### src/rtl/color_poll_seq.sv
// Colour-sensor poller: pushes ROM init writes to an I2C master, then issues
// command/read pairs and publishes each sample, once or at a fixed period.
module color_poll_seq #(
    parameter int unsigned INIT_N_G = 2,
    parameter int unsigned CH_G     = 3,
    parameter int unsigned CH_W_G   = 16,
    parameter int unsigned STALL_G  = 240000,
    parameter int unsigned PERIOD_G = 1000000,
    parameter int unsigned TMO_G    = 4000000,
    parameter logic [15:0] CMD_G    = 16'hB4A0,
    localparam int unsigned ADDR_W  = (INIT_N_G > 0) ? $clog2(INIT_N_G + 1) : 1,
    localparam int unsigned SW      = CH_G * CH_W_G
) (
    input  logic              clk_i,
    input  logic              rst_i,
    input  logic              start_i,
    input  logic              cont_i,
    output logic              i2c_send_o,
    output logic [3:0]        i2c_nbytes_o,
    output logic [71:0]       i2c_data_o,
    input  logic [71:0]       i2c_data_i,
    input  logic              i2c_done_i,
    input  logic              i2c_ready_i,
    output logic [ADDR_W-1:0] rom_addr_o,
    input  logic [31:0]       rom_data_i,
    output logic [SW-1:0]     sample_o,
    output logic              sample_valid_o,
    output logic [15:0]       sample_cnt_o,
    output logic              busy_o,
    output logic              init_done_o,
    output logic              err_o
);

    localparam logic [3:0]  RD_NB   = 4'(SW / 8);
    localparam int unsigned TMO_LIM = (TMO_G > 0) ? TMO_G - 1 : 0;
    localparam int unsigned PER_LIM = (PERIOD_G >= 2) ? PERIOD_G - 2 : 0;

    typedef enum logic [3:0] {
        IDLE, FETCH, ISEND, IWAIT, STALL, CSEND, CWAIT,
        RSEND, RWAIT, PUBLISH, PERIOD, HOLD, ERR
    } state_t;

    state_t            state_q, state_d;
    logic [ADDR_W-1:0] rom_addr_q, rom_addr_d;
    logic              send_q, send_d;
    logic [3:0]        nbytes_q, nbytes_d;
    logic [71:0]       data_q, data_d;
    logic [SW-1:0]     sample_q, sample_d;
    logic              valid_q, valid_d;
    logic [15:0]       sample_cnt_q, sample_cnt_d;
    logic              busy_q, busy_d;
    logic              init_done_q, init_done_d;
    logic              err_q, err_d;
    logic [31:0]       cnt_q, cnt_d;
    logic [31:0]       per_cnt_q, per_cnt_d;
    logic              tmo_hit;

    assign tmo_hit = (cnt_q >= TMO_LIM);

    always_comb begin
        state_d      = state_q;
        rom_addr_d   = rom_addr_q;
        send_d       = 1'b0;
        nbytes_d     = nbytes_q;
        data_d       = data_q;
        sample_d     = sample_q;
        valid_d      = 1'b0;
        sample_cnt_d = sample_cnt_q;
        init_done_d  = init_done_q;
        cnt_d        = cnt_q;
        // Cycles elapsed since the last command send; saturates so long reads never wrap.
        per_cnt_d    = (per_cnt_q == '1) ? per_cnt_q : per_cnt_q + 32'd1;

        case (state_q)
            IDLE: begin
                if (start_i) begin
                    if (INIT_N_G == 0 || init_done_q) begin
                        state_d = CSEND;
                    end else begin
                        state_d    = FETCH;
                        rom_addr_d = '0;
                    end
                end
            end
            FETCH: state_d = ISEND;
            ISEND: begin
                if (i2c_ready_i) begin
                    send_d   = 1'b1;
                    nbytes_d = rom_data_i[31:28];
                    data_d   = {48'd0, rom_data_i[23:0]};
                    cnt_d    = '0;
                    state_d  = IWAIT;
                end
            end
            IWAIT: begin
                if (i2c_done_i) begin
                    rom_addr_d = rom_addr_q + ADDR_W'(1);
                    if (32'(rom_addr_q) < INIT_N_G - 1) begin
                        state_d = FETCH;
                    end else begin
                        init_done_d = 1'b1;
                        cnt_d       = '0;
                        state_d     = STALL;
                    end
                end else if (tmo_hit) begin
                    state_d = ERR;
                end else begin
                    cnt_d = cnt_q + 32'd1;
                end
            end
            STALL: begin
                if (cnt_q + 32'd1 >= STALL_G) begin
                    cnt_d   = '0;
                    state_d = CSEND;
                end else begin
                    cnt_d = cnt_q + 32'd1;
                end
            end
            CSEND: begin
                if (i2c_ready_i) begin
                    send_d    = 1'b1;
                    nbytes_d  = 4'd2;
                    data_d    = {56'd0, CMD_G};
                    cnt_d     = '0;
                    per_cnt_d = '0;
                    state_d   = CWAIT;
                end
            end
            CWAIT: begin
                if (i2c_done_i)   state_d = RSEND;
                else if (tmo_hit) state_d = ERR;
                else              cnt_d = cnt_q + 32'd1;
            end
            RSEND: begin
                if (i2c_ready_i) begin
                    send_d   = 1'b1;
                    nbytes_d = RD_NB;
                    data_d   = '0;
                    cnt_d    = '0;
                    state_d  = RWAIT;
                end
            end
            RWAIT: begin
                // Sample is captured with done so the valid pulse lines up with PUBLISH.
                if (i2c_done_i) begin
                    sample_d     = i2c_data_i[SW-1:0];
                    valid_d      = 1'b1;
                    sample_cnt_d = sample_cnt_q + 16'd1;
                    state_d      = PUBLISH;
                end else if (tmo_hit) begin
                    state_d = ERR;
                end else begin
                    cnt_d = cnt_q + 32'd1;
                end
            end
            PUBLISH: begin
                if (cont_i && start_i) state_d = (per_cnt_q >= PER_LIM) ? CSEND : PERIOD;
                else                   state_d = HOLD;
            end
            PERIOD: begin
                if (!start_i)                  state_d = IDLE;
                else if (per_cnt_q >= PER_LIM) state_d = CSEND;
            end
            HOLD, ERR: if (!start_i) state_d = IDLE;
            default: state_d = IDLE;
        endcase

        err_d  = (state_d == ERR);
        busy_d = !(state_d inside {IDLE, HOLD, ERR});
    end

    always_ff @(posedge clk_i) begin
        if (rst_i) begin
            state_q      <= IDLE;
            rom_addr_q   <= '0;
            send_q       <= 1'b0;
            nbytes_q     <= '0;
            data_q       <= '0;
            sample_q     <= '0;
            valid_q      <= 1'b0;
            sample_cnt_q <= '0;
            busy_q       <= 1'b0;
            init_done_q  <= 1'b0;
            err_q        <= 1'b0;
            cnt_q        <= '0;
            per_cnt_q    <= '0;
        end else begin
            state_q      <= state_d;
            rom_addr_q   <= rom_addr_d;
            send_q       <= send_d;
            nbytes_q     <= nbytes_d;
            data_q       <= data_d;
            sample_q     <= sample_d;
            valid_q      <= valid_d;
            sample_cnt_q <= sample_cnt_d;
            busy_q       <= busy_d;
            init_done_q  <= init_done_d;
            err_q        <= err_d;
            cnt_q        <= cnt_d;
            per_cnt_q    <= per_cnt_d;
        end
    end

    assign rom_addr_o     = rom_addr_q;
    assign i2c_send_o     = send_q;
    assign i2c_nbytes_o   = nbytes_q;
    assign i2c_data_o     = data_q;
    assign sample_o       = sample_q;
    assign sample_valid_o = valid_q;
    assign sample_cnt_o   = sample_cnt_q;
    assign busy_o         = busy_q;
    assign init_done_o    = init_done_q;
    assign err_o          = err_q;

endmodule

### config.mk
export PLATFORM = asap7
export DESIGN_NAME = color_poll_seq
export DESIGN_NICKNAME = d
export VERILOG_FILES = /design/src/rtl/color_poll_seq.sv
export SDC_FILE = /design/constraint.sdc
export NUM_CORES = 1
export LEC_CHECK = 0
export ABC_AREA = 1
export BUFFER_PORTS_ARGS = -buffer_cell BUFx2_ASAP7_75t_R
export CAP_MARGIN = 5
export CORE_AREA = 1 1 20 20.2
export CORNER = TC
export CTS_CLUSTER_DIAMETER = 15
export DETAILED_ROUTE_END_ITERATION = 8
export DIE_AREA = 0 0 21 21.2
export HOLD_SLACK_MARGIN = 12.0
export SYNTH_ARGS = -nofsm -noshare
export SYNTH_HDL_FRONTEND = slang
export SYNTH_SLANG_ARGS = --single-unit
### constraint.sdc
# times in ps, capacitances in fF
create_clock -name clk_i -period 690 [get_ports clk_i]
set_input_delay 69 -clock clk_i [delete_from_list [all_inputs] [get_ports clk_i]]
set_output_delay 69 -clock clk_i [all_outputs]
set_load 5 [all_outputs]
Yosys cells after proc, flatten, opt, wreduce, memory -nomap -nowiden
Index checks and enable logic that the tools add are counted.

Register bits after elaboration: 215. Bits in latches: 0. RAM bits: 0. Memory bits (read-only): 0. Input port bits: 110. Output and inout bits: 147. Word-level logic and storage cells: 107. Memories: 0.

Add/sub/neg operators: 4. Multiply operators: 0. Divide/modulo/power cells: 0. $lt $le $gt $ge: 4. Equal/unequal tests: 24. Shift operators: 0. Muxes and demuxes: 41. Bitwise logic cells: 3. Reductions and logical operators: 18.

Operators by type and width (count): $mux W32 (9); $mux W72 (3); $pmux W72 S3 (1); $pmux W32 S4 (1); $mux W4 (17); $add A32 B1 Y32 const B (2); $pmux W4 S12 (1); $eq A32 B32 Y1 const B (1); $ge A32 B18 Y1 const B (1); $ge A32 B20 Y1 const B (1); $ge A32 B22 Y1 const B (1); $eq A4 B4 Y1 const B (7); $add A16 B1 Y16 const B (1); $eq A4 B3 Y1 const B (4); $ne A2 B2 Y1 const B (7); $pmux W4 S3 (1); $reduce_and A4 Y1 (3); $eq A4 B2 Y1 const B (2); $logic_not A4 Y1 (2); $reduce_or A2 Y1 (4); $mux W2 (3); $mux W3 (2); $reduce_bool A3 Y1 (2); $eq A4 B1 Y1 const B (1); other kinds (14) (17).

Logic depth before layout (Yosys ltp)
Gate-level depths: netlist of the first run.

Depth after elaboration: 7. Depth in mapped cells: 16. Mapped depth without buffers: 15.

Worst setup path before layout of the first run
No wires, ideal clock.

Kind: register to register. Start point: reg cnt_q[0]. End point: reg cnt_q[14]. Setup time: 21.5 ps. Arrival: 378.6 ps. Data required time: 668.5 ps. Slack: 289.9 ps. Stages on the path, launching flop included: 13. Path buffers: 0. Clock period less this slack: 400.1 ps. Cell sequence: DFFHQNx1 > NOR2x2 > NAND2x2 > NOR2x2 > NAND2x2 > XOR2x2 > NAND3x1 > NOR3x1 > OAI21x1 > NAND3x2 > AOI21x1 > NAND2x1 > AOI21x1.

Cells in the longest elaborated chain, start to end: 4. Elaborated cells on any way between the ends: 8. Classes of those cells: add/sub: 1; order compare: 2; mux: 5.

Ends and longest elaborated chain: start: declaration (line 54) `logic [31:0] cnt_q, cnt_d;`; start signal: assignment (line 199) `cnt_q <= cnt_d;`; $add A32 B1 Y32 / $ge A32 B22 Y1 (equally long branches); $ge A32 B18 Y1 / $mux W32 (equally long branches); $mux W32 (on tied branches) (line 112, 145, 96); $pmux W32 S4 * (line 74) `case (state_q)`.

Every way passes the cells marked *; elsewhere a longest branch is shown, timed or not. The select of a mux whose other input is x is not followed. A chain may end at the register's enable or synchronous reset.

Worst setup path in the final report of the first run
Start point: reg state_q[2]. End point: reg cnt_q[2].

Cells in the longest elaborated chain, start to end: 4. Elaborated cells on any way between the ends: 15. Classes of those cells: eq/ne: 10; mux: 1; reduce/logical: 4.

Ends and longest elaborated chain: start: declaration (line 43) `state_t state_q, state_d;`; start signal: assignment (line 188) `state_q <= state_d;`; $eq A4 B3 Y1, or another cell as far along (line 74); $reduce_or A3 Y1 (no source line) / $reduce_or A2 Y1 (equally long branches); $ne A2 B1 Y1 (no source line), or another cell as far along; $reduce_and A4 Y1 (no source line).

Parallel ways exist; a longest one is shown, timed or not.

==> impl_metrics.prom, run 1 <==
# TYPE chip_impl_metric gauge
chip_impl_info{name="outcome",value="finished, final reports clean"} 1
chip_impl_metric{name="die_h",unit="um"} 21.20
chip_impl_metric{name="io_pins",unit=""} 257
chip_impl_metric{name="synth-seq-area-share",unit=""} 0.3437
chip_impl_info{name="rsz_0062_raised_after_global_routing",value="false"} 1
chip_impl_metric{name="start_util",unit=""} 0.3956
chip_impl_info{name="critical_path.startpoint_type",value="register"} 1
chip_impl_metric{name="synth-simple-area-share",unit=""} 0.3080
chip_impl_metric{name="yosysWarnings",unit=""} 1
chip_impl_metric{name="yosys_register_bits",unit=""} 167
chip_impl_metric{name="total_standard_cell_area_after_synthesis",unit="um^2"} 141.7
chip_impl_metric{name="grt_util_all_layers",unit=""} 0.07922
chip_impl_metric{name="cellLeakagePower",unit="nW"} 152.3
chip_impl_metric{name="drcViolationCount",unit=""} 0
chip_impl_metric{name="cpPeakStageDelay",unit="ps"} 82
chip_impl_metric{name="place.gp.congestion",unit=""} 0.5661
chip_impl_metric{name="postRouteWirelength",unit="mm"} 2.975
chip_impl_metric{name="n_antenna_cell",unit=""} 0
chip_impl_metric{name="synth_compound_gate_area_share",unit=""} 0.2079
chip_impl_metric{name="flop_pwr_share",unit=""} 0.426
chip_impl_metric{name="clockPowerShare",unit=""} 0.379
chip_impl_metric{name="final_layout_size_suffix_gt1_frac",unit=""} 0.3266
chip_impl_metric{name="clock_insertion_delay_at_the_later_pin_of_the_skew_report",unit="ps"} 90
chip_impl_info{name="synth.largest_area_cell",value="DFFHQNx1"} 1
chip_impl_metric{name="clock_input_transition_at_the_sequential_cells_of_the_worst_setup_and_hold_paths",unit="ps"} 19
chip_impl_metric{name="ant_nets",unit=""} 0
chip_impl_metric{name="routed_via_density",unit=""} 6.456
chip_impl_metric{name="fin_hold_ws",unit="ps"} 17.53
chip_impl_metric{name="arrival_time_of_the_worst_setup_path",unit="ps"} 545
chip_impl_metric{name="synth_adder_area_share",unit=""} 0
chip_impl_metric{name="final-hold-violation-count",unit=""} 0
chip_impl_metric{name="multi_input_combinational_cell_area",unit="um^2"} 76.65
chip_impl_metric{name="regArea",unit="um^2"} 48.70
chip_impl_metric{name="cts_max_level",unit=""} 4
chip_impl_metric{name="grt-ovfl-total",unit=""} 0
chip_impl_info{name="cpMaxStageDelayCell",value="AOI21x1"} 1
chip_impl_metric{name="slew_violations",unit=""} 0
chip_impl_metric{name="num-nets-final",unit=""} 1539
chip_impl_metric{name="tritoncts.num_buffers",unit=""} 17
chip_impl_metric{name="floorplan.core_area",unit="um^2"} 358.2
chip_impl_metric{name="post_synth_xor_area_fraction",unit=""} 0.02500
chip_impl_metric{name="syn_avg_cell_area",unit="um^2"} 0.1157
chip_impl_metric{name="power.density",unit="nW/um^2"} 4588
chip_impl_metric{name="report.final.setup_viol",unit=""} 0
chip_impl_metric{name="syn_inst",unit=""} 1225
chip_impl_metric{name="yosys.cell_types.count",unit=""} 39
chip_impl_metric{name="maxCapViolations",unit=""} 0
chip_impl_metric{name="drt_first_iter_violations",unit=""} 172
chip_impl_info{name="clk_root_buffer_cell",value="BUFx4"} 1
chip_impl_info{name="layout.cells.most_common_list",value="224 x BUFx2, 210 x INVx1, 167 x DFFHQNx1"} 1
chip_impl_metric{name="tns",unit="ps"} 0
chip_impl_info{name="path_class",value="register to register"} 1
chip_impl_info{name="worstSetupEndpointType",value="register"} 1
chip_impl_metric{name="grt_pass1_vias",unit=""} 9330
chip_impl_metric{name="netSwitchingFraction",unit=""} 0.2941
chip_impl_metric{name="fin_worst_skew",unit="ps"} 7.952
chip_impl_metric{name="intPower",unit="mW"} 0.5319
chip_impl_metric{name="cts.sink_count",unit=""} 167
chip_impl_metric{name="final.fill_count",unit=""} 1864
chip_impl_metric{name="period_minus_slack",unit="ps"} 476.9
chip_impl_metric{name="syn_to_final_growth",unit="%"} 15.94
chip_impl_metric{name="worst_ep_required_time",unit="ps"} 758
chip_impl_metric{name="switchingPower",unit="mW"} 0.2217
chip_impl_metric{name="max_freq",unit="MHz"} 2097
chip_impl_metric{name="grt_first_pass_wirelength",unit="mm"} 4.596
chip_impl_metric{name="critPathMaxFanout",unit=""} 17
chip_impl_metric{name="die_w",unit="um"} 21
chip_impl_info{name="clock_tree_from_tritoncts",value="done"} 1
chip_impl_metric{name="vias",unit=""} 10214
chip_impl_metric{name="largest_net_degree_at_the_start_of_global_routing",unit=""} 65
chip_impl_metric{name="wl_per_cell",unit="um"} 1.881
chip_impl_metric{name="rows",unit=""} 70
chip_impl_info{name="synth_comb_area_leader",value="simple AND/OR/NAND/NOR gates"} 1
chip_impl_info{name="synth.area.top_cells",value="DFFHQNx1 34%, NOR2x1 8.0%, OA21x2 7.8%"} 1
chip_impl_info{name="min_path_type",value="input port to register"} 1
chip_impl_metric{name="maxSlewHeadroom",unit=""} 0.4586
chip_impl_metric{name="area_of_the_die",unit="um^2"} 445.2
chip_impl_metric{name="vdd.ir_drop.worst",unit="V"} 0.001639
chip_impl_metric{name="drt-pass1-iter-count",unit=""} 4
chip_impl_metric{name="comb_power_share",unit=""} 0.195
chip_impl_metric{name="worst_pin_slew",unit="ps"} 173.2
chip_impl_metric{name="synth_largest_type_area_fraction",unit=""} 0.3437
chip_impl_info{name="crit_chain",value="INVx1 > NOR2x1 > AND2x2 > AO21x1 > AO221x1 > NOR2x1 > INVx1 > AOI21x1 > NAND2x1 > AOI21x1"} 1
chip_impl_metric{name="min_period_over_period",unit=""} 0.6911
chip_impl_metric{name="io_buffer_count",unit=""} 180
chip_impl_info{name="leading_cell_type_in_the_layout_fill_and_taps_excluded",value="BUFx2"} 1
chip_impl_metric{name="cts_repair_resize_count",unit=""} 0
chip_impl_metric{name="detailedPlacementHpwl",unit="mm"} 2.239
chip_impl_metric{name="clockBufferDepth",unit=""} 2
synth_stat cells:
library cell and count:
INVx1 212, DFFHQNx1 167, NOR2x1 130, NAND2x1 121, OA21x2 108, BUFx2 89
AND3x1 61, AO21x1 61, AOI21x1 45, AND2x2 39, OAI21x1 29, OR3x1 21
AO32x1 20, XOR2x2 19, AND4x1 15, NAND3x1 15, NOR2x2 13, NAND2x2 10
AND5x1 7, NOR3x1 7, OA211x2 6, OR4x1 4, AOI22x1 3, INVx2 3
AND2x4 2, AOI211x1 2, NAND3x2 2, OR2x2 2, XNOR2x2 2, AO221x1 1
AO22x1 1, AO31x2 1, BUFx12f 1, BUFx4f 1, NOR3x2 1, OAI22x1 1
OR5x1 1, TIELOx1 1, XOR2x1 1
final cells by class:
cell class,instances,share of cell area
sequential,167,0.2964
inverter,215,0.05769
tie,48,0.01278
clock inverter,9,0.007632
clock buffer,23,0.03168
timing repair buffer,229,0.1024
multi-input combinational,751,0.4665
tap,140,0.02485
routing by layer:
| metal | up-vias | global-route usage | routed length, um | part of all wire |
|---|---|---|---|---|
| M1 | 4238 | - | - | - |
| M2 | 5377 | 0.1935 | 1258 | 0.42 |
| M3 | 463 | 0.1458 | 1342 | 0.45 |
| M4 | 134 | 0.02711 | 273 | 0.092 |
| M5 | 2 | 0.02317 | 101 | 0.034 |
| M6 | 0 | 0 | 0 | 0 |
| M7 | - | 0 | 0 | 0 |
state kept, by name, indices dropped and copies added, names as in the netlist:
name,flops
i2c_nbytes_o,4
busy_o,1
per_cnt_q,32
sample_o,48
i2c_send_o,1
init_done_o,1
i2c_data_o,24
sample_valid_o,1
state_q,4
err_o,1
sample_cnt_o,16
cnt_q,32
rom_addr_o,2
final timing paths:
check	start	to	slack [ps]	depth (start not counted)
max	state_q[2]	cnt_q[2]	213	10
min	rom_data_i[21]	i2c_data_o[21]	18	3
max reg2reg	state_q[2]	cnt_q[2]	213	10
min reg2reg	per_cnt_q[19]	per_cnt_q[19]	54	1
per-stage QoR:
step	setup WS [ps]	cell area (um^2)	total power, mW	std cells	util
2_1_floorplan	289.9	143.8	0.4592	1272	-
3_3_place_gp	229.0	154.6	0.4743	1506	0.4316
3_5_place_dp	222.0	154.6	0.4751	1506	0.4316
4_1_cts	215.7	162.5	0.7565	1558	0.4537
5_1_grt	196.2	164.3	0.7759	1582	0.4586
6_report	213.1	164.3	0.7537	1582	0.4586
power groups by stage:
| stage | Clock, mW | Sequential [mW] | Combinational (mW) |
|---|---|---|---|
| after floorplan | 0 | 0.328 | 0.131 |
| after global placement | 0 | 0.332 | 0.143 |
| after detailed placement | 0 | 0.332 | 0.143 |
| after CTS | 0.289 | 0.322 | 0.146 |
| after global routing | 0.299 | 0.322 | 0.155 |
| final | 0.285 | 0.321 | 0.147 |
logic make-up after synthesis:
group	count (synthesis)
AND/OR/NAND/NOR	451
other	1
buffers and inverters	306
AO/OA/AOI/OAI	278
XOR/XNOR	22
flip-flops	167
what timing repair did:
action / CTS / global route
setup buffers: 0 / 0
hold buffers: 20 / 24
hold endpoints to repair: 20 / 24
endpoints found under the setup margin: 0 / 0
worst max-delay path, delay by kind of cell, from the launching register on:
kind | cells | cell delay, ps
buf+inv | 2 | 100
flops | 1 | 68
compound gates | 4 | 170
simple gates | 4 | 112
(Power assumes the default switching activity.)
==> inputs of run 2 (changes only) <==
==> constraint.sdc (replaced) <==
# times in ps, capacitances in fF
create_clock -name clk_i -period 500 [get_ports clk_i]
set_input_delay 50 -clock clk_i [delete_from_list [all_inputs] [get_ports clk_i]]
set_output_delay 50 -clock clk_i [all_outputs]
set_load 5 [all_outputs]
==> run 2 against run 1 <==
Against the previous run:
- total power rose by 33%
- critical path depth increased by 2
- flip-flop and latch count unchanged
==> impl_metrics.prom, run 2 (same netlist as run 1, synthesis figures left out) <==
# TYPE chip_impl_metric gauge
chip_impl_info{name="outcome",value="finished, final reports clean"} 1
chip_impl_metric{name="fin_ws",unit="ps"} 45.82
chip_impl_metric{name="min_period_over_period",unit=""} 0.9084
chip_impl_metric{name="final-hold-violation-count",unit=""} 0
chip_impl_metric{name="n_antenna_cell",unit=""} 0
chip_impl_metric{name="die_h",unit="um"} 21.20
chip_impl_metric{name="postPlaceCellArea",unit="um^2"} 155.0
chip_impl_metric{name="drt-pass1-iter-count",unit=""} 4
chip_impl_metric{name="syn_to_final_growth",unit="%"} 20.79
chip_impl_metric{name="regToRegSetupSlack",unit="ps"} 46
chip_impl_metric{name="report.final.setup_viol",unit=""} 0
chip_impl_metric{name="rows",unit=""} 70
chip_impl_metric{name="area_of_the_die",unit="um^2"} 445.2
chip_impl_metric{name="worst_pin_slew",unit="ps"} 173.1
chip_impl_metric{name="maxCapViolations",unit=""} 0
chip_impl_metric{name="clock_insertion_delay_at_the_later_pin_of_the_skew_report",unit="ps"} 89
chip_impl_info{name="critical_path.startpoint_type",value="register"} 1
chip_impl_metric{name="detailedPlacementHpwl",unit="mm"} 2.231
chip_impl_metric{name="drt_first_iter_violations",unit=""} 166
chip_impl_metric{name="io_pins",unit=""} 257
chip_impl_metric{name="fin_hold_ws",unit="ps"} 17.40
chip_impl_metric{name="holdBufCountCts",unit=""} 122
chip_impl_metric{name="arrival_time_of_the_worst_setup_path",unit="ps"} 523
chip_impl_metric{name="pre_cts_ws",unit="ps"} 54.30
chip_impl_metric{name="routed_via_density",unit=""} 6.421
chip_impl_metric{name="start_util",unit=""} 0.3956
chip_impl_metric{name="period_minus_slack",unit="ps"} 454.2
chip_impl_metric{name="die_w",unit="um"} 21
chip_impl_metric{name="cts.sink_count",unit=""} 167
chip_impl_metric{name="vdd.ir_drop.worst",unit="V"} 0.002254
chip_impl_metric{name="fin_worst_skew",unit="ps"} 7.246
chip_impl_metric{name="cts_max_level",unit=""} 4
chip_impl_metric{name="postRouteWirelength",unit="mm"} 3.082
chip_impl_info{name="layout.cells.most_common_list",value="321 x BUFx2, 210 x INVx1, 167 x DFFHQNx1"} 1
chip_impl_info{name="clk_root_buffer_cell",value="BUFx4"} 1
chip_impl_metric{name="tritoncts.num_buffers",unit=""} 17
chip_impl_metric{name="vias",unit=""} 10806
chip_impl_info{name="rsz_0062_raised_after_global_routing",value="false"} 1
chip_impl_metric{name="grt-ovfl-total",unit=""} 0
chip_impl_metric{name="stdcell_area",unit="um^2"} 171.2
chip_impl_metric{name="max_freq",unit="MHz"} 2202
chip_impl_metric{name="final.fill_count",unit=""} 1794
chip_impl_metric{name="floorplan.core_area",unit="um^2"} 358.2
chip_impl_metric{name="cts.repair_timing.setup_buffer_count",unit=""} 0
chip_impl_metric{name="cellLeakagePower",unit="nW"} 157.7
chip_impl_metric{name="clockBufferDepth",unit=""} 2
chip_impl_metric{name="grt_first_pass_wirelength",unit="mm"} 4.805
chip_impl_info{name="worstSetupEndpointType",value="register"} 1
chip_impl_metric{name="wl_per_cell",unit="um"} 1.831
chip_impl_metric{name="critPathMaxFanout",unit=""} 10
chip_impl_info{name="path_class",value="register to register"} 1
chip_impl_info{name="clock_tree_from_tritoncts",value="done"} 1
chip_impl_metric{name="place.gp.congestion",unit=""} 0.5490
chip_impl_metric{name="cts_repair_resize_count",unit=""} 0
chip_impl_metric{name="tns",unit="ps"} 0
chip_impl_metric{name="grt_pass1_vias",unit=""} 9806
chip_impl_metric{name="num-nets-final",unit=""} 1640
chip_impl_metric{name="slew_violations",unit=""} 0
chip_impl_metric{name="clock_input_transition_at_the_sequential_cells_of_the_worst_setup_and_hold_paths",unit="ps"} 21
chip_impl_metric{name="drcViolationCount",unit=""} 0
chip_impl_metric{name="largest_net_degree_at_the_start_of_global_routing",unit=""} 58
chip_impl_info{name="min_path_type",value="input port to register"} 1
chip_impl_metric{name="maxSlewHeadroom",unit=""} 0.4590
chip_impl_metric{name="placed_cells",unit=""} 1510
chip_impl_metric{name="final_cell_count_no_fill",unit=""} 1683
chip_impl_metric{name="final_layout_size_suffix_gt1_frac",unit=""} 0.3707
chip_impl_metric{name="power.density",unit="nW/um^2"} 5865
chip_impl_metric{name="grt_util_all_layers",unit=""} 0.08249
chip_impl_metric{name="largest_register_ffs",unit=""} 48
chip_impl_metric{name="worst_ep_required_time",unit="ps"} 568
chip_impl_info{name="leading_cell_type_in_the_layout_fill_and_taps_excluded",value="BUFx2"} 1
chip_impl_metric{name="io_buffer_count",unit=""} 180
chip_impl_metric{name="ant_nets",unit=""} 0
[run 2: cell types whose count changed in the layout (fill, tap and decap cells not counted), sizes merged]
cell,change
CKINVDC,+2
INV,+4
BUF,+95
[run 2: path summary, 6_finish.rpt]
path / to / depth (start not counted) / start
setup / recovery: cnt_q[16] / 12 / cnt_q[4]
hold / removal: sample_cnt_o[2] / 4 / i2c_done_i
setup reg to reg: cnt_q[16] / 12 / cnt_q[4]
hold reg to reg: per_cnt_q[19] / 1 / per_cnt_q[19]
[run 2: metal layers]
metal	up-vias	GRT usage	routed length, um
M7	-	0	0
M6	0	0	0
M5	0	0.02642	111
M4	124	0.02243	317
M3	588	0.1567	1407
M2	5655	0.1988	1245
M1	4439	-	-
[run 2: power breakdown]
group          total, mW  leakage (nW)  switching, mW  internal (mW)
clock network      0.342          7.19          0.181          0.161
logic              0.219           114          0.126         0.0927
registers          0.443          36.7         0.0212          0.422
[run 2: metrics by stage]
stage,utilization,total power [mW]
detailed placement,0.4326,0.6571
global route,0.4778,1.031
global placement,0.4326,0.6560
finish,0.4778,1.004
CTS,0.4740,1.008
floorplan,-,0.6337
[run 2: final cells by class]
cell class,instances,area [um^2],area share
multi-input cells,751,76.65,0.4478
tie cells,48,2.100,0.01227
clock inverters,15,2.552,0.01491
well taps,140,4.082,0.02385
inverters,215,9.477,0.05537
repair buffers,330,24.25,0.1417
clock buffers,17,3.368,0.01968
flip-flops and latches,167,48.70,0.2845
[run 2: worst max-delay path, stage by stage (launching register included)]
cell	delay (ps)
DFFHQNx1	83
NOR2x2	30
NAND3x1	36
NOR2x1	38
XOR2x2	45
NAND2x1	12
NOR2x1	20
NOR3x1	17
OAI21x1	27
NAND3x2	26
AOI21x1	56
NAND2x1	21
AOI21x1	15
==> inputs of run 3 (changes only) <==
--- a/config.mk
+++ b/config.mk
@@ -14,6 +14,7 @@
 export DETAILED_ROUTE_END_ITERATION = 8
 export DIE_AREA = 0 0 21 21.2
 export HOLD_SLACK_MARGIN = 12.0
+export PLACE_DENSITY_LB_ADDON = 0.08
 export SYNTH_ARGS = -nofsm -noshare
 export SYNTH_HDL_FRONTEND = slang
 export SYNTH_SLANG_ARGS = --single-unit
==> run 3 against run 2 <==
Against the previous run:
- utilization shrank 0.83 points
- sequential share of layout area is 0.50 points higher
- critical path type unchanged
- worst hold slack improved by 0.18 ps
- fmax grew 2.3%
- design area fell by 1.7%
- largest power group unchanged
- count of clock-buffer cells in the layout up 10
- die area unchanged
- via count decreased by 3.4%
- critical endpoint is now cnt_q[15]
- largest cell class unchanged
==> impl_metrics.prom, run 3 (same netlist as run 1, synthesis figures left out) <==
# TYPE chip_impl_metric gauge
chip_impl_metric{name="cellLeakagePower",unit="nW"} 155.8
chip_impl_metric{name="num-nets-final",unit=""} 1610
chip_impl_metric{name="pre_cts_ws",unit="ps"} 56.18
chip_impl_metric{name="m3WireLength",unit="mm"} 1.356
chip_impl_metric{name="drt-pass1-iter-count",unit=""} 4
chip_impl_metric{name="maxSlewHeadroom",unit=""} 0.4361
chip_impl_metric{name="drcViolationCount",unit=""} 0
chip_impl_info{name="crit_chain",value="NOR2x2 > NAND3x1 > NOR2x1 > XOR2x2 > NAND2x1 > NOR2x1 > NOR3x1 > OAI21x1 > NAND3x2 > AOI21x1 > NAND2x1 > AOI21x1"} 1
chip_impl_metric{name="routed_via_density",unit=""} 6.320
chip_impl_metric{name="layout.core_utilization",unit=""} 0.4696
chip_impl_metric{name="comb_power_share",unit=""} 0.213
chip_impl_metric{name="clockBufferDepth",unit=""} 2
chip_impl_metric{name="postPlaceCellArea",unit="um^2"} 155.1
chip_impl_info{name="clock_tree_from_tritoncts",value="done"} 1
chip_impl_metric{name="grt_first_pass_wirelength",unit="mm"} 4.759
chip_impl_metric{name="netSwitchingFraction",unit=""} 0.2940
chip_impl_metric{name="io_pins",unit=""} 257
chip_impl_metric{name="rows",unit=""} 70
chip_impl_metric{name="cpPeakStageDelay",unit="ps"} 76
chip_impl_info{name="cpMaxStageDelayCell",value="DFFHQNx1"} 1
chip_impl_metric{name="clock_insertion_delay_at_the_later_pin_of_the_skew_report",unit="ps"} 86
chip_impl_metric{name="worst_pin_slew",unit="ps"} 180.4
chip_impl_metric{name="m2_length",unit="mm"} 1.337
chip_impl_metric{name="slew_violations",unit=""} 0
chip_impl_metric{name="maxCapViolations",unit=""} 0
chip_impl_metric{name="min_period_over_period",unit=""} 0.8881
chip_impl_info{name="critical_path.startpoint_type",value="register"} 1
chip_impl_metric{name="flop_pwr_share",unit=""} 0.441
chip_impl_metric{name="clockPowerShare",unit=""} 0.346
chip_impl_metric{name="cts.sink_count",unit=""} 167
chip_impl_metric{name="drt_first_iter_violations",unit=""} 186
chip_impl_metric{name="grt_util_all_layers",unit=""} 0.08227
chip_impl_metric{name="critPathMaxFanout",unit=""} 10
chip_impl_metric{name="vias",unit=""} 10441
chip_impl_metric{name="wl_per_cell",unit="um"} 1.852
chip_impl_info{name="layout.cells.most_common_list",value="294 x BUFx2, 210 x INVx1, 167 x DFFHQNx1"} 1
chip_impl_metric{name="arrival_time_of_the_worst_setup_path",unit="ps"} 512
chip_impl_info{name="route.top_layer_used",value="M5"} 1
chip_impl_metric{name="clock_input_transition_at_the_sequential_cells_of_the_worst_setup_and_hold_paths",unit="ps"} 16
chip_impl_metric{name="cts_max_level",unit=""} 4
chip_impl_metric{name="vdd.ir_drop.worst",unit="V"} 0.002464
chip_impl_info{name="worstSetupEndpointType",value="register"} 1
chip_impl_metric{name="fin_worst_skew",unit="ps"} 5.487
chip_impl_metric{name="final_layout_size_suffix_gt1_frac",unit=""} 0.3578
chip_impl_metric{name="final-hold-violation-count",unit=""} 0
chip_impl_info{name="leading_cell_type_in_the_layout_fill_and_taps_excluded",value="BUFx2"} 1
chip_impl_info{name="path_delay_family",value="simple AND/OR/NAND/NOR gates"} 1
chip_impl_metric{name="largest_register_ffs",unit=""} 48
chip_impl_metric{name="route.m4.wl",unit="um"} 256
chip_impl_metric{name="ant_nets",unit=""} 0
chip_impl_metric{name="power.density",unit="nW/um^2"} 5986
chip_impl_metric{name="timing.critical_path.buf_inv",unit=""} 0
chip_impl_metric{name="syn_to_final_growth",unit="%"} 18.71
chip_impl_info{name="rsz_0062_raised_after_global_routing",value="false"} 1
chip_impl_info{name="outcome",value="finished, final reports clean"} 1
chip_impl_metric{name="n_antenna_cell",unit=""} 0
chip_impl_metric{name="die_h",unit="um"} 21.20
chip_impl_metric{name="start_util",unit=""} 0.3956
chip_impl_metric{name="intPower",unit="mW"} 0.7107
chip_impl_metric{name="tns",unit="ps"} 0
chip_impl_info{name="min_path_type",value="input port to register"} 1
chip_impl_info{name="path_class",value="register to register"} 1
chip_impl_metric{name="period_minus_slack",unit="ps"} 444.1
chip_impl_info{name="clk_root_buffer_cell",value="BUFx4"} 1
chip_impl_metric{name="place.gp.congestion",unit=""} 0.5620
chip_impl_metric{name="floorplan.core_area",unit="um^2"} 358.2
chip_impl_metric{name="fin_ws",unit="ps"} 55.94
chip_impl_metric{name="fin_hold_ws",unit="ps"} 17.58
chip_impl_metric{name="tritoncts.num_buffers",unit=""} 17
chip_impl_metric{name="grt_pass1_vias",unit=""} 9643
chip_impl_metric{name="cts_repair_resize_count",unit=""} 0
chip_impl_metric{name="area_of_the_die",unit="um^2"} 445.2
chip_impl_metric{name="stdcell_area",unit="um^2"} 168.2
chip_impl_metric{name="max_freq",unit="MHz"} 2252
chip_impl_metric{name="worst_ep_required_time",unit="ps"} 568
chip_impl_metric{name="report.final.setup_viol",unit=""} 0
chip_impl_metric{name="postRouteWirelength",unit="mm"} 3.059
chip_impl_metric{name="largest_net_degree_at_the_start_of_global_routing",unit=""} 59
chip_impl_metric{name="switchingPower",unit="mW"} 0.2960
chip_impl_metric{name="io_buffer_count",unit=""} 180
chip_impl_metric{name="grt-ovfl-total",unit=""} 0
chip_impl_metric{name="detailedPlacementHpwl",unit="mm"} 2.249
chip_impl_metric{name="die_w",unit="um"} 21
run 3: through the flow:
stage | instances | power, mW
after floorplan | 1272 | 0.6337
after global placement | 1512 | 0.6574
after detailed placement | 1512 | 0.6575
after CTS | 1639 | 1.013
after global routing | 1652 | 1.038
final | 1652 | 1.007
run 3: worst register-to-register path, stage by stage, from the launching register on:
cell and delay (ps):
DFFHQNx1 76, NOR2x2 35, NAND3x1 36, NOR2x1 40, XOR2x2 47, NAND2x1 12, NOR2x1 18, NOR3x1 17
OAI21x1 28, NAND3x2 26, AOI21x1 54, NAND2x1 22, AOI21x1 15
run 3: power groups by stage:
stage / clock [mW] / sequential [mW] / combinational [mW]
5_1_grt: 0.368 / 0.444 / 0.226
2_1_floorplan: 0 / 0.453 / 0.181
4_1_cts: 0.356 / 0.444 / 0.214
6_report: 0.348 / 0.444 / 0.215
3_5_place_dp: 0 / 0.457 / 0.200
3_3_place_gp: 0 / 0.457 / 0.200
run 3: timing repair:
action,CTS,global route
setup buffers,0,0
hold buffers,96,13
endpoints found under the hold margin,76,13
run 3: final timing paths:
| check | to | cells past startpoint | from | slack [ps] |
|---|---|---|---|---|
| hold reg to reg | per_cnt_q[19] | 1 | per_cnt_q[19] | 54 |
| setup / recovery | cnt_q[15] | 12 | cnt_q[0] | 56 |
| hold / removal | cnt_q[7] | 2 | rst_i | 18 |
| setup reg to reg | cnt_q[15] | 12 | cnt_q[0] | 56 |
run 3: cell type report:
| cell class | count | area [um^2] |
|---|---|---|
| Clock buffer | 27 | 4.811 |
| Tap cell | 140 | 4.082 |
| Clock inverter | 4 | 0.3645 |
| Sequential cell | 167 | 48.70 |
| Fill cell | 2031 | 190.0 |
| Timing Repair Buffer | 300 | 22.03 |
| Multi-Input combinational cell | 751 | 76.65 |
| Tie cell | 48 | 2.100 |
| Inverter | 215 | 9.477 |
run 3: layer usage:
| metal | track usage | vias to the layer above |
|---|---|---|
| M1 | - | 4379 |
| M2 | 0.2071 | 5456 |
| M3 | 0.1491 | 478 |
| M4 | 0.02269 | 128 |
| M5 | 0.02606 | 0 |
| M6 | 0 | 0 |
| M7 | 0 | - |
